<file path="src/rtl/alu_issue_ctrl_if.sv">
// Decode-to-ALU-to-writeback bundle: request handshake, registered ALU inputs,
// ALU result/flags, response handshake and the architectural flag register.
interface alu_issue_ctrl_if;
    logic        req_valid, req_ready;
    logic [31:0] req_a, req_b, req_shamt, req_offset;
    logic [1:0]  req_src;
    logic [2:0]  req_op;
    logic        req_setf;
    logic [31:0] alu_a, alu_b, alu_shamt, alu_offset;
    logic [1:0]  alu_source;
    logic [2:0]  alu_op;
    logic [31:0] alu_result;
    logic        alu_carry, alu_zero, alu_sign;
    logic        rsp_valid, rsp_ready;
    logic [31:0] rsp_result;
    logic        rsp_carry, rsp_zero, rsp_sign;
    logic        flag_carry, flag_zero, flag_sign;

    modport slave (
        input  req_valid, req_a, req_b, req_shamt, req_offset, req_src, req_op, req_setf,
               alu_result, alu_carry, alu_zero, alu_sign, rsp_ready,
        output req_ready, alu_a, alu_b, alu_shamt, alu_offset, alu_source, alu_op,
               rsp_valid, rsp_result, rsp_carry, rsp_zero, rsp_sign,
               flag_carry, flag_zero, flag_sign
    );

    modport master (
        output req_valid, req_a, req_b, req_shamt, req_offset, req_src, req_op, req_setf,
               alu_result, alu_carry, alu_zero, alu_sign, rsp_ready,
        input  req_ready, alu_a, alu_b, alu_shamt, alu_offset, alu_source, alu_op,
               rsp_valid, rsp_result, rsp_carry, rsp_zero, rsp_sign,
               flag_carry, flag_zero, flag_sign
    );
endinterface

</file>
<file path="src/rtl/alu_issue_ctrl.sv">
// Issue/capture controller on the ALU operand side: registers one op, holds it
// for SETTLE_CYCLES, captures result/flags and hands them off via valid/ready.
module alu_issue_ctrl #(
    parameter int unsigned SETTLE_CYCLES = 1
) (
    input  logic           clk,
    input  logic           rst_n,
    alu_issue_ctrl_if.slave bus
);
    typedef enum logic [1:0] {IDLE = 2'd0, SETTLE = 2'd1, RESP = 2'd2} state_t;

    localparam logic [3:0] CNT_LOAD = 4'(SETTLE_CYCLES - 1);

    state_t     state, state_nxt;
    logic [3:0] cnt;
    logic       setf;
    logic       accept, capture, ready_c, valid_c;

    always_ff @(posedge clk or negedge rst_n) begin
        if (!rst_n) state <= IDLE;
        else        state <= state_nxt;
    end

    // RESP re-arms combinationally from rsp_ready so a new op can issue on the
    // same edge as the response handshake.
    always_comb begin
        state_nxt = state;
        ready_c   = 1'b0;
        valid_c   = 1'b0;
        accept    = 1'b0;
        capture   = 1'b0;
        case (state)
            IDLE: begin
                ready_c = 1'b1;
                if (bus.req_valid) begin
                    accept    = 1'b1;
                    state_nxt = SETTLE;
                end
            end
            SETTLE: begin
                if (cnt == 4'd0) begin
                    capture   = 1'b1;
                    state_nxt = RESP;
                end
            end
            RESP: begin
                valid_c = 1'b1;
                if (bus.rsp_ready) begin
                    ready_c = 1'b1;
                    if (bus.req_valid) begin
                        accept    = 1'b1;
                        state_nxt = SETTLE;
                    end else begin
                        state_nxt = IDLE;
                    end
                end
            end
            default: state_nxt = IDLE;
        endcase
    end

    assign bus.req_ready = ready_c;
    assign bus.rsp_valid = valid_c;

    always_ff @(posedge clk or negedge rst_n) begin
        if (!rst_n) begin
            bus.alu_a      <= '0;
            bus.alu_b      <= '0;
            bus.alu_shamt  <= '0;
            bus.alu_offset <= '0;
            bus.alu_source <= '0;
            bus.alu_op     <= '0;
            setf           <= 1'b0;
            cnt            <= '0;
        end else if (accept) begin
            bus.alu_a      <= bus.req_a;
            bus.alu_b      <= bus.req_b;
            bus.alu_shamt  <= bus.req_shamt;
            bus.alu_offset <= bus.req_offset;
            bus.alu_source <= bus.req_src;
            bus.alu_op     <= bus.req_op;
            setf           <= bus.req_setf;
            cnt            <= CNT_LOAD;
        end else if (state == SETTLE && cnt != 4'd0) begin
            cnt <= cnt - 4'd1;
        end
    end

    always_ff @(posedge clk or negedge rst_n) begin
        if (!rst_n) begin
            bus.rsp_result <= '0;
            bus.rsp_carry  <= 1'b0;
            bus.rsp_zero   <= 1'b0;
            bus.rsp_sign   <= 1'b0;
            bus.flag_carry <= 1'b0;
            bus.flag_zero  <= 1'b0;
            bus.flag_sign  <= 1'b0;
        end else if (capture) begin
            bus.rsp_result <= bus.alu_result;
            bus.rsp_carry  <= bus.alu_carry;
            bus.rsp_zero   <= bus.alu_zero;
            bus.rsp_sign   <= bus.alu_sign;
            if (setf) begin
                bus.flag_carry <= bus.alu_carry;
                bus.flag_zero  <= bus.alu_zero;
                bus.flag_sign  <= bus.alu_sign;
            end
        end
    end
endmodule

</file>
<file path="src/flat_wrapper.sv">
// flat-port wrapper written by rule: the top's interface ports become plain ports
module alu_issue_ctrl_flat 
#(
    parameter int unsigned SETTLE_CYCLES = 1
)
  (clk, rst_n, bus_req_valid, bus_req_a, bus_req_b, bus_req_shamt, bus_req_offset, bus_req_src, bus_req_op, bus_req_setf, bus_alu_result, bus_alu_carry, bus_alu_zero, bus_alu_sign, bus_rsp_ready, bus_req_ready, bus_alu_a, bus_alu_b, bus_alu_shamt, bus_alu_offset, bus_alu_source, bus_alu_op, bus_rsp_valid, bus_rsp_result, bus_rsp_carry, bus_rsp_zero, bus_rsp_sign, bus_flag_carry, bus_flag_zero, bus_flag_sign);
  alu_issue_ctrl_if bus_i ();
  input  logic clk;
  input  logic rst_n;
  input wire logic [$bits(bus_i.req_valid)-1:0] bus_req_valid;
  input wire logic [$bits(bus_i.req_a)-1:0] bus_req_a;
  input wire logic [$bits(bus_i.req_b)-1:0] bus_req_b;
  input wire logic [$bits(bus_i.req_shamt)-1:0] bus_req_shamt;
  input wire logic [$bits(bus_i.req_offset)-1:0] bus_req_offset;
  input wire logic [$bits(bus_i.req_src)-1:0] bus_req_src;
  input wire logic [$bits(bus_i.req_op)-1:0] bus_req_op;
  input wire logic [$bits(bus_i.req_setf)-1:0] bus_req_setf;
  input wire logic [$bits(bus_i.alu_result)-1:0] bus_alu_result;
  input wire logic [$bits(bus_i.alu_carry)-1:0] bus_alu_carry;
  input wire logic [$bits(bus_i.alu_zero)-1:0] bus_alu_zero;
  input wire logic [$bits(bus_i.alu_sign)-1:0] bus_alu_sign;
  input wire logic [$bits(bus_i.rsp_ready)-1:0] bus_rsp_ready;
  output wire logic [$bits(bus_i.req_ready)-1:0] bus_req_ready;
  output wire logic [$bits(bus_i.alu_a)-1:0] bus_alu_a;
  output wire logic [$bits(bus_i.alu_b)-1:0] bus_alu_b;
  output wire logic [$bits(bus_i.alu_shamt)-1:0] bus_alu_shamt;
  output wire logic [$bits(bus_i.alu_offset)-1:0] bus_alu_offset;
  output wire logic [$bits(bus_i.alu_source)-1:0] bus_alu_source;
  output wire logic [$bits(bus_i.alu_op)-1:0] bus_alu_op;
  output wire logic [$bits(bus_i.rsp_valid)-1:0] bus_rsp_valid;
  output wire logic [$bits(bus_i.rsp_result)-1:0] bus_rsp_result;
  output wire logic [$bits(bus_i.rsp_carry)-1:0] bus_rsp_carry;
  output wire logic [$bits(bus_i.rsp_zero)-1:0] bus_rsp_zero;
  output wire logic [$bits(bus_i.rsp_sign)-1:0] bus_rsp_sign;
  output wire logic [$bits(bus_i.flag_carry)-1:0] bus_flag_carry;
  output wire logic [$bits(bus_i.flag_zero)-1:0] bus_flag_zero;
  output wire logic [$bits(bus_i.flag_sign)-1:0] bus_flag_sign;
  assign bus_i.req_valid = bus_req_valid;
  assign bus_i.req_a = bus_req_a;
  assign bus_i.req_b = bus_req_b;
  assign bus_i.req_shamt = bus_req_shamt;
  assign bus_i.req_offset = bus_req_offset;
  assign bus_i.req_src = bus_req_src;
  assign bus_i.req_op = bus_req_op;
  assign bus_i.req_setf = bus_req_setf;
  assign bus_i.alu_result = bus_alu_result;
  assign bus_i.alu_carry = bus_alu_carry;
  assign bus_i.alu_zero = bus_alu_zero;
  assign bus_i.alu_sign = bus_alu_sign;
  assign bus_i.rsp_ready = bus_rsp_ready;
  assign bus_req_ready = bus_i.req_ready;
  assign bus_alu_a = bus_i.alu_a;
  assign bus_alu_b = bus_i.alu_b;
  assign bus_alu_shamt = bus_i.alu_shamt;
  assign bus_alu_offset = bus_i.alu_offset;
  assign bus_alu_source = bus_i.alu_source;
  assign bus_alu_op = bus_i.alu_op;
  assign bus_rsp_valid = bus_i.rsp_valid;
  assign bus_rsp_result = bus_i.rsp_result;
  assign bus_rsp_carry = bus_i.rsp_carry;
  assign bus_rsp_zero = bus_i.rsp_zero;
  assign bus_rsp_sign = bus_i.rsp_sign;
  assign bus_flag_carry = bus_i.flag_carry;
  assign bus_flag_zero = bus_i.flag_zero;
  assign bus_flag_sign = bus_i.flag_sign;
  alu_issue_ctrl #(.SETTLE_CYCLES(SETTLE_CYCLES)) u_core (.clk(clk), .rst_n(rst_n), .bus(bus_i));
endmodule
</file>
<file path="config.mk">
export PLATFORM = asap7
export DESIGN_NAME = alu_issue_ctrl_flat
export DESIGN_NICKNAME = d
export VERILOG_FILES = /design/src/rtl/alu_issue_ctrl_if.sv /design/src/rtl/alu_issue_ctrl.sv /design/src/flat_wrapper.sv
export SDC_FILE = /design/constraint.sdc
export NUM_CORES = 1
export LEC_CHECK = 0
export ABC_AREA = 1
export BUFFER_PORTS_ARGS = -buffer_cell BUFx2_ASAP7_75t_R
export CAP_MARGIN = 20
export CORE_MARGIN = 1
export CORE_UTILIZATION = 46
export CORNER = TC
export CTS_CLUSTER_SIZE = 24
export DETAILED_ROUTE_END_ITERATION = 7
export GPL_TIMING_DRIVEN = 0
export PLACE_DENSITY = 0.79
export SLEW_MARGIN = 25
export SYNTH_ARGS = -nofsm -noshare
export SYNTH_HDL_FRONTEND = slang
export SYNTH_SLANG_ARGS = --single-unit
</file>
<file path="constraint.sdc">
# times in ps, capacitances in fF
create_clock -name clk -period 250 [get_ports clk]
set_clock_uncertainty 10 [all_clocks]
set_input_delay 0 -clock clk [delete_from_list [all_inputs] [get_ports clk]]
set_output_delay 0 -clock clk [all_outputs]
set_load 2 [all_outputs]
</file>
==> results of run 1 <==
cell families after synthesis:
group	after synthesis
other	1
DFF	178
AOI/OAI and AO/OA	182
and+or+nand+nor	190
buffers and inverters	216
layout make-up:
type	instances	area (µm²)
fill	754	33.4
tie	178	7.79
buffer	37	4.53
tap	114	3.32
clock inverter	15	3.46
inverter	178	7.80
timing repair buffer	1006	74.7
multi-input combinational	372	34.4
clock buffer	17	3.37
sequential	178	67.5
flip-flops by register name, summed over array words and instances (netlist names), 2 cells and up:
name	count
u_core.bus.alu_shamt	32
u_core.bus.alu_b	32
u_core.cnt	4
u_core.bus.alu_offset	32
u_core.state	2
u_core.bus.rsp_result	32
u_core.bus.alu_op	3
u_core.bus.alu_a	32
u_core.bus.alu_source	2
metal layers:
layer / routed length, µm / vias to the layer above
M6: 1 / 2
M7: 0 / -
M3: 2480 / 1469
M5: 342 / 4
M1: - / 4506
M4: 636 / 325
M2: 1150 / 6568
path summary, 6_finish.rpt:
kind	from	endpoint	slack, ps	cells after the start
max in group asynchronous	rst_n	u_core.bus.alu_offset[29]	65	7
setup reg to reg	u_core.state[0]	u_core.bus.alu_shamt[14]	-15	6
min in group asynchronous	rst_n	u_core.bus.alu_b[21]	14	6
hold / removal	bus_req_offset[12]	u_core.bus.alu_offset[12]	-44	4
setup / recovery	u_core.state[0]	u_core.bus.alu_shamt[14]	-15	6
hold reg to reg	u_core.bus.rsp_result[4]	u_core.bus.rsp_result[4]	46	1
metrics by stage:
| step | instance area (µm²) | total power [mW] | hold WS [ps] | util, % |
|---|---|---|---|---|
| finish | 207 | 4.19 | -43.9 | 86.1 |
| global route | 207 | 4.28 | -45.4 | 86.1 |
| CTS | 179 | 3.92 | -76.6 | 74.5 |
| detailed placement | 150 | 3.13 | -3.46 | 62.5 |
| global placement | 149 | 3.11 | 14.6 | 62.1 |
| floorplan | 121 | 2.52 | -31.2 | - |
worst max-delay path, delay by kind of cell, from the launching register on:
kind | cells | cell delay (ps)
AOI/OAI and AO/OA | 2 | 45
buffers and inverters | 2 | 56
and+or+nand+nor | 2 | 52
DFF | 1 | 75
timing repair:
action,4_1_cts,5_1_grt
setup buffers,5,11
pin swaps,1,3
hold buffers,289,351
endpoints found under the setup margin,174,162
gates resized for setup,24,29
endpoints found under the hold margin,356,177
gates cloned,0,3
placed cells by master, fill, tap and decap left out, types with 2 or more instances in the layout:
cell,Yosys,routed
AO21x1,139,139
AOI21x1,3,3
BUFx10,0,16
BUFx2,16,987
BUFx24,0,2
BUFx3,13,25
BUFx4f,6,6
BUFx6f,3,21
CKINVDCx6p67,0,4
CKINVDCx8,0,3
DFFASRHQNx1,178,178
INVx1,178,177
INVx5,0,2
INVx6,0,2
NAND2x1,42,41
NAND2x2,1,2
NAND3x1,3,3
NOR2x1,139,139
OAI21x1,40,40
OR3x1,2,2
TIEHIx1,1,178
power by group through the flow:
stage	Sequential, mW	Clock, mW	Combinational (mW)
after floorplan	1.57	0	0.950
after global placement	1.61	0	1.50
after detailed placement	1.61	0	1.52
after CTS	1.59	0.720	1.62
after global routing	1.64	0.746	1.89
final	1.63	0.726	1.84
==> results_dict.tcl, run 1 <==
set metrics [dict create \
    status "finished, violations left" \
    violations "negative hold slack, negative setup slack" \
    drv_slew 0 \
    yosysTopAreaCell "DFFASRHQNx1" \
    intPower_mw 2.53 \
    dp.cells 1405 \
    irDropWorstVdd_mv 9.34 \
    gr-usage-m3_pct 25.9 \
    maxCapViolCount 0 \
    power.density_nw_per_um2 20200 \
    synth_comb_area_leader "compound AO/OA/AOI/OAI gates" \
    p_seq_share_pct 38.8 \
    grt_pass1_vias 9929 \
    setup_viol 113 \
    postRouteAntennaNets 0 \
    cp_slowest_cell "DFFASRHQNx1" \
    htree_levels 4 \
    synthArstFlopShare_pct 100 \
    cts_made_buffers 17 \
    post-route-period-util_pct 106 \
    synthAdderAreaFrac_pct 0 \
    clockPowerShare_pct 17.3 \
    use_m2_pct 24.6 \
    port_buffers 345 \
    worstPathRequired_ps 305 \
    switching_power_mw 1.66 \
    stdcell_count 2095 \
    rows 57 \
    clkLatencyLatePin_ps 87 \
    crit_type "flip-flop to flip-flop" \
    m4_usage_pct 4.60 \
    wl_um 4610 \
    cts_sinks 178 \
    syn_inst 767 \
    grt_util_all_layers_pct 12.3 \
    p_comb_share_pct 43.8 \
    worst_slew_pin_slew_ps 179 \
    overflow 0 \
    drc 0 \
    first_iter_violations 194 \
    cts_tree "built" \
    ys_seq_elements 178 \
    wl_per_cell_um 2.20 \
    grt_max_degree 74 \
    synth_area_leaders "DFFASRHQNx1 (60%), AO21x1 (11%), NOR2x1 (11%), INVx1 (6.9%), OAI21x1 (4.1%)" \
    drive_gt1_share_pct 54.6 \
    coreArea_um2 240 \
    fin_hold_ws_ps -43.9 \
    finalCriticalPeriod_ps 265 \
    ios 346 \
    rsz0062_at_grt "true" \
    cpPeakStageDelay_ps 75 \
    die-width_um 17.7 \
    nets 2141 \
    worst_slack_ps -15.2 \
    dpl_worst_slack_ps -39.3 \
    hpwlAfterDp_um 2140 \
    antenna-diode-count 0 \
    end_kind "flip-flop" \
    drt-vias-per-instance 6.15 \
    cp_cell_sequence "OAI21x1 > NOR2x2 > BUFx6f > BUFx4f > NOR2x1 > AO21x1" \
    synth-simple-area-share_pct 15.1 \
    ys_types 18 \
    max_slew_margin_pct 43.9 \
    worstSetupStartpointType "flip-flop" \
    cts_buffer_depth 2 \
    critPathArrivalTime_ps 321 \
    synth_top_area_share_pct 59.7 \
    hold_class "primary input to flip-flop" \
    synth_ff_type "DFFASRHQNx1" \
    power_leakage_nw 148 \
    max_freq_mhz 3770 \
    synth-xor-area-share_pct 0 \
    synth_area_um2 113 \
    ys_top_cells_by_count "DFFASRHQNx1 (178), INVx1 (178), AO21x1 (139), NOR2x1 (139), NAND2x1 (42)" \
    vias 12900 \
    clkTransAtPathRegs_ps 25 \
    synth_compound_area_share_pct 15.2 \
    syn2layout_area_growth_pct 83.1 \
    die_area_um2 312 \
    grt_first_pass_wirelength_um 4840 \
    synth.avg_cell_area_um2 0.147 \
    initial_core_util_pct 47.0 \
    setup-tns-final_ps -557 \
    p_sw_share_pct 39.6 \
    busiest_layer "M3" \
    gp_congestion 0.573 \
    yosysWarnings 1 \
    crit_fanout 10 \
    root_buffer "BUFx4" \
    dieHeight_um 17.7 \
    dr.pass1.iters 4 \
    hold_viol 74 \
    seq_area_frac_synth_pct 59.7 \
]
No activity file was read; power rests on OpenSTA's default activity.
==> inputs of run 2 (changes only) <==
--- a/config.mk
+++ b/config.mk
@@ -9,12 +9,13 @@
 export BUFFER_PORTS_ARGS = -buffer_cell BUFx2_ASAP7_75t_R
 export CAP_MARGIN = 20
 export CORE_MARGIN = 1
-export CORE_UTILIZATION = 46
+export CORE_UTILIZATION = 54
 export CORNER = TC
 export CTS_CLUSTER_SIZE = 24
 export DETAILED_ROUTE_END_ITERATION = 7
 export GPL_TIMING_DRIVEN = 0
-export PLACE_DENSITY = 0.79
+export PLACE_DENSITY = 0.87
+export SKIP_CTS_REPAIR_TIMING = 1
 export SLEW_MARGIN = 25
 export SYNTH_ARGS = -nofsm -noshare
 export SYNTH_HDL_FRONTEND = slang
==> constraint.sdc (replaced) <==
# times in ps, capacitances in fF
create_clock -name clk -period 335 [get_ports clk]
set_clock_uncertainty 10 [all_clocks]
set_input_delay 0 -clock clk [delete_from_list [all_inputs] [get_ports clk]]
set_output_delay 0 -clock clk [all_outputs]
set_load 2 [all_outputs]
==> run 2 against run 1 <==
Effect of this change:
- the flow finishes with violations (negative hold slack)
- clock power fell by 25%
- flip-flop and latch count unchanged
- power decreased by 28%
- clock-buffer cell count grew 2
- critical endpoint is now u_core.bus.rsp_result[9]
- sequential share of layout area up 5.4 points
- worst hold slack got worse by 31 ps
- largest cell class is now sequential cells
==> results_dict.tcl, run 2 (synthesized netlist as in run 1, its figures left out) <==
set metrics [dict create \
    cts_tree "built" \
    final_common_cell "BUFx2" \
    reg2reg_depth 9 \
    gp_congestion 0.587 \
    drive_gt1_share_pct 44.0 \
    htree_levels 4 \
    maxCapViolCount 0 \
    switching_power_mw 1.16 \
    rr_endpoint "u_core.bus.rsp_result[9]" \
    crit_type "flip-flop to flip-flop" \
    clockPowerShare_pct 18.0 \
    antenna-diode-count 0 \
    startpoint "u_core.state[0]" \
    setup-tns-final_ps 0 \
    p_seq_share_pct 40.0 \
    dr.pass1.iters 6 \
    dpl_worst_slack_ps 41.8 \
    port_buffers 345 \
    cts_sinks 178 \
    violations "negative hold slack" \
    root_buffer "BUFx4" \
    grt_util_all_layers_pct 12.0 \
    status "finished, violations left" \
    vias 10600 \
    end_kind "flip-flop" \
    post-route-period-util_pct 94.0 \
    nets 1772 \
    wl_um 3610 \
    worstSetupStartpointType "flip-flop" \
    num-fill-cells 668 \
    dieHeight_um 16.5 \
    fin_hold_ws_ps -74.8 \
    hold_viol 175 \
    drt-vias-per-instance 6.15 \
    register_area_um2 67.5 \
    irDropWorstVdd_mv 6.58 \
    clkTransAtPathRegs_ps 18 \
    worst_slew_pin_slew_ps 155 \
    overflow 0 \
    worstPathRequired_ps 390 \
    postRouteAntennaNets 0 \
    setup_viol 0 \
    finalCriticalPeriod_ps 315 \
    coreArea_um2 206 \
    die_area_um2 271 \
    cts_made_buffers 17 \
    hold_class "primary input to flip-flop" \
    hpwlAfterDp_um 2170 \
    multi_input_area_um2 34.2 \
    cts_buffer_depth 2 \
    ios 346 \
    total_power_mw 3.01 \
    max_freq_mhz 3180 \
    ff2ff_setup_slack_ps 20 \
    p_comb_share_pct 42.0 \
    critPathArrivalTime_ps 369 \
    first_iter_violations 196 \
    p_sw_share_pct 38.4 \
    rsz0062_at_grt "false" \
    power.density_nw_per_um2 17000 \
    rows 53 \
    grt_max_degree 79 \
    initial_core_util_pct 54.7 \
    max_slew_margin_pct 51.4 \
    crit_fanout 10 \
    power_leakage_nw 119 \
    worst_slack_ps 20.3 \
    syn2layout_area_growth_pct 57.2 \
    cp-endpoint "u_core.bus.rsp_result[9]" \
    grt_pass1_vias 8195 \
    intPower_mw 1.86 \
    r2r_start "u_core.state[0]" \
    drc 0 \
    wl_per_cell_um 2.10 \
    clkLatencyLatePin_ps 86 \
    grt_first_pass_wirelength_um 4080 \
    die-width_um 16.5 \
    drv_slew 0 \
    final_cell_mix "BUFx2 (649), INVx1 (178), DFFASRHQNx1 (178), TIEHIx1 (178)" \
]
[run 2: area by class of cell]
type	instances	area share [%]
clock inverters	13	1.57
plain buffers	38	1.94
flip-flops and latches	178	38.0
well taps	106	1.74
multi-input cells	372	19.3
inverters	178	4.39
tie cells	178	4.39
clock buffers	19	2.13
repair buffers	636	26.6
[run 2: through the flow]
stage               cells  util [%]  instance area [µm²]
floorplan             944         -                  121
global placement     1395      72.2                  149
detailed placement   1397      72.7                  150
CTS                  1429      75.8                  156
global route         1718      86.1                  178
finish               1718      86.1                  178
[run 2: worst min path at each step]
stage,cells past startpoint,to,slack (ps),startpoint
3_5_place_dp,1,u_core.bus.alu_b[18],-6,rst_n
6_report,3,u_core.bus.rsp_result[3],-75,bus_alu_result[3]
5_1_grt,2,u_core.bus.alu_a[16],-78,bus_req_a[16]
4_1_cts,1,u_core.bus.alu_b[18],-100,rst_n
3_3_place_gp,2,u_core.bus.alu_offset[11],15,bus_req_offset[11]
2_1_floorplan,0,u_core.bus.alu_a[0],-31,rst_n
[run 2: power groups by stage]
| stage | Combinational (mW) | Clock [mW] | Sequential (mW) |
|---|---|---|---|
| 5_1_grt | 1.31 | 0.560 | 1.21 |
| 2_1_floorplan | 0.708 | 0 | 1.18 |
| 3_3_place_gp | 1.11 | 0 | 1.20 |
| 3_5_place_dp | 1.13 | 0 | 1.20 |
| 4_1_cts | 1.14 | 0.539 | 1.19 |
| 6_report | 1.27 | 0.543 | 1.20 |
[run 2: worst max-delay path, stage by stage (launching register included)]
cell,delay (ps)
DFFASRHQNx1,73
INVx1,35
NAND2x2,25
NOR3x1,18
BUFx3,36
BUFx6f,32
NAND2x1,11
BUFx2,21
OAI21x1,7
BUFx2,21
[run 2: layer usage]
metal  wire length (µm)  global-route usage [%]
M2                  938                    23.8
M3                 1860                    22.8
M4                  537                    6.62
M5                  276                    6.73
M6                    0                       0
M7                    0                       0
==> inputs of run 3 (changes only) <==
--- a/config.mk
+++ b/config.mk
@@ -7,14 +7,15 @@
 export LEC_CHECK = 0
 export ABC_AREA = 1
 export BUFFER_PORTS_ARGS = -buffer_cell BUFx2_ASAP7_75t_R
-export CAP_MARGIN = 20
+export CAP_MARGIN = 5
 export CORE_MARGIN = 1
 export CORE_UTILIZATION = 54
 export CORNER = TC
 export CTS_CLUSTER_SIZE = 24
 export DETAILED_ROUTE_END_ITERATION = 7
 export GPL_TIMING_DRIVEN = 0
-export PLACE_DENSITY = 0.87
+export PLACE_DENSITY = 0.85
+export SETUP_SLACK_MARGIN = 5.0
 export SKIP_CTS_REPAIR_TIMING = 1
 export SLEW_MARGIN = 25
 export SYNTH_ARGS = -nofsm -noshare
==> run 3 against run 2 <==
Effect of this change:
- the flow still finishes with violations (negative hold slack)
- flip-flop and latch count is the same
- critical path type unchanged
- die area is the same
- worst setup slack gained 12 ps
- largest cell class unchanged
- critical endpoint is now u_core.bus.rsp_result[25]
- register-to-register slack gained 12 ps
- combinational power is essentially flat
- largest power group unchanged
==> results_dict.tcl, run 3 (synthesized netlist as in run 1, its figures left out) <==
set metrics [dict create \
    clkTransAtPathRegs_ps 18 \
    ios 346 \
    nets 1769 \
    wl_um 3440 \
    vias 10500 \
    crit_type "flip-flop to flip-flop" \
    rows 53 \
    dpl_worst_slack_ps 42.3 \
    grt_max_degree 77 \
    power.density_nw_per_um2 16700 \
    stdcell_count 1713 \
    wl_per_cell_um 2.01 \
    irDropWorstVdd_mv 5.47 \
    crit_buf_inv 5 \
    overflow 0 \
    gp_congestion 0.568 \
    grt_first_pass_wirelength_um 4040 \
    postRouteAntennaNets 0 \
    worst_slack_ps 32.0 \
    cp_cell_sequence "INVx1 > NAND2x2 > NOR3x1 > BUFx3 > BUFx6f > NAND2x1 > BUFx2 > OAI21x1 > BUFx2" \
    antenna-diode-count 0 \
    drt-vias-per-instance 6.11 \
    htree_levels 4 \
    end_kind "flip-flop" \
    hold_class "primary input to flip-flop" \
    setup_viol 0 \
    total_power_mw 2.93 \
    coreArea_um2 206 \
    clkLatencyLatePin_ps 84 \
    hpwlAfterDp_um 2160 \
    cp_top_family "buffers and inverters" \
    worstPathRequired_ps 390 \
    power_leakage_nw 118 \
    rsz0062_at_grt "false" \
    syn2layout_area_growth_pct 55.5 \
    dp.cells 1397 \
    clockPowerShare_pct 16.5 \
    drc 0 \
    fin_hold_ws_ps -73.8 \
    max_freq_mhz 3300 \
    setup-tns-final_ps 0 \
    place_area_um2 150 \
    dr.pass1.iters 4 \
    grt_pass1_vias 8078 \
    switching_power_mw 1.11 \
    intPower_mw 1.83 \
    cp_slowest_cell "DFFASRHQNx1" \
    p_seq_share_pct 41.0 \
    worstSetupStartpointType "flip-flop" \
    port_buffers 345 \
    die-width_um 16.5 \
    drv_slew 0 \
    dr_wl_m4_um 552 \
    die_area_um2 271 \
    cts_sinks 178 \
    cts_buffer_depth 2 \
    crit_top_cell "BUFx2" \
    finalCriticalPeriod_ps 303 \
    design_area_um2 176 \
    initial_core_util_pct 54.7 \
    final_util_pct 85.1 \
    worst_slew_pin_slew_ps 140 \
    cts_made_buffers 17 \
    cpPeakStageDelay_ps 69 \
    first_iter_violations 259 \
    p_sw_share_pct 37.7 \
    final_cell_mix "BUFx2 (647), INVx1 (178), DFFASRHQNx1 (178), TIEHIx1 (178)" \
    wl_m2_um 938 \
    crit_fanout 10 \
    violations "negative hold slack" \
    critPathArrivalTime_ps 358 \
    wl_m3_um 1720 \
    grt_util_all_layers_pct 12.0 \
    max_slew_margin_pct 56.2 \
    root_buffer "BUFx4" \
    status "finished, violations left" \
    post-route-period-util_pct 90.4 \
    final_common_cell "BUFx2" \
    maxCapViolCount 0 \
    dieHeight_um 16.5 \
    cts_tree "built" \
    routed.top_layer "M5" \
    drive_gt1_share_pct 43.8 \
    p_comb_share_pct 42.5 \
    hold_viol 175 \
]
-- run 3: cell count changes in the layout (fill, tap and decap cells not counted), moves of 2 or more --
cell          delta
BUFx2            -2
CKINVDCx10       -2
CKINVDCx5p33     -2
INVx3            +2
INVx4            +5
INVx6            -2
-- run 3: metal layers --
metal	global-route usage (%)	vias up
M7	0	-
M6	0	0
M5	6.65	0
M4	7.03	223
M3	22.1	1145
M2	24.3	5337
M1	-	3761
-- run 3: path summary, 6_finish.rpt --
path	slack, ps	depth (start not counted)	start	endpoint
min in group asynchronous	9	6	rst_n	u_core.bus.alu_b[20]
worst min register to register	46	1	u_core.bus.rsp_result[0]	u_core.bus.rsp_result[0]
max in group asynchronous	137	8	rst_n	u_core.bus.alu_shamt[31]
worst max register to register	32	9	u_core.state[0]	u_core.bus.rsp_result[25]
worst max-delay path	32	9	u_core.state[0]	u_core.bus.rsp_result[25]
worst min-delay path	-74	3	bus_alu_result[30]	u_core.bus.rsp_result[30]
-- run 3: power by group through the flow --
stage	Combinational, mW	Clock (mW)	Sequential, mW
final	1.25	0.485	1.20
after floorplan	0.708	0	1.18
after global placement	1.11	0	1.20
after detailed placement	1.13	0	1.20
after global routing	1.30	0.500	1.21
after CTS	1.13	0.481	1.19
-- run 3: worst register-to-register path, stage by stage (launching register included) --
cell         delay, ps
DFFASRHQNx1         69
INVx1               31
NAND2x2             24
NOR3x1              19
BUFx3               36
BUFx6f              35
NAND2x1             12
BUFx2               21
OAI21x1              8
BUFx2               21
-- run 3: area by class of cell --
type,count,area (µm²)
inverters,178,7.79
clock inverters,11,1.20
well taps,106,3.09
plain buffers,38,3.44
flip-flops and latches,178,67.5
tie cells,178,7.79
multi-input cells,372,34.2
fillers,748,30.7
clock buffers,19,3.65
repair buffers,633,47.0
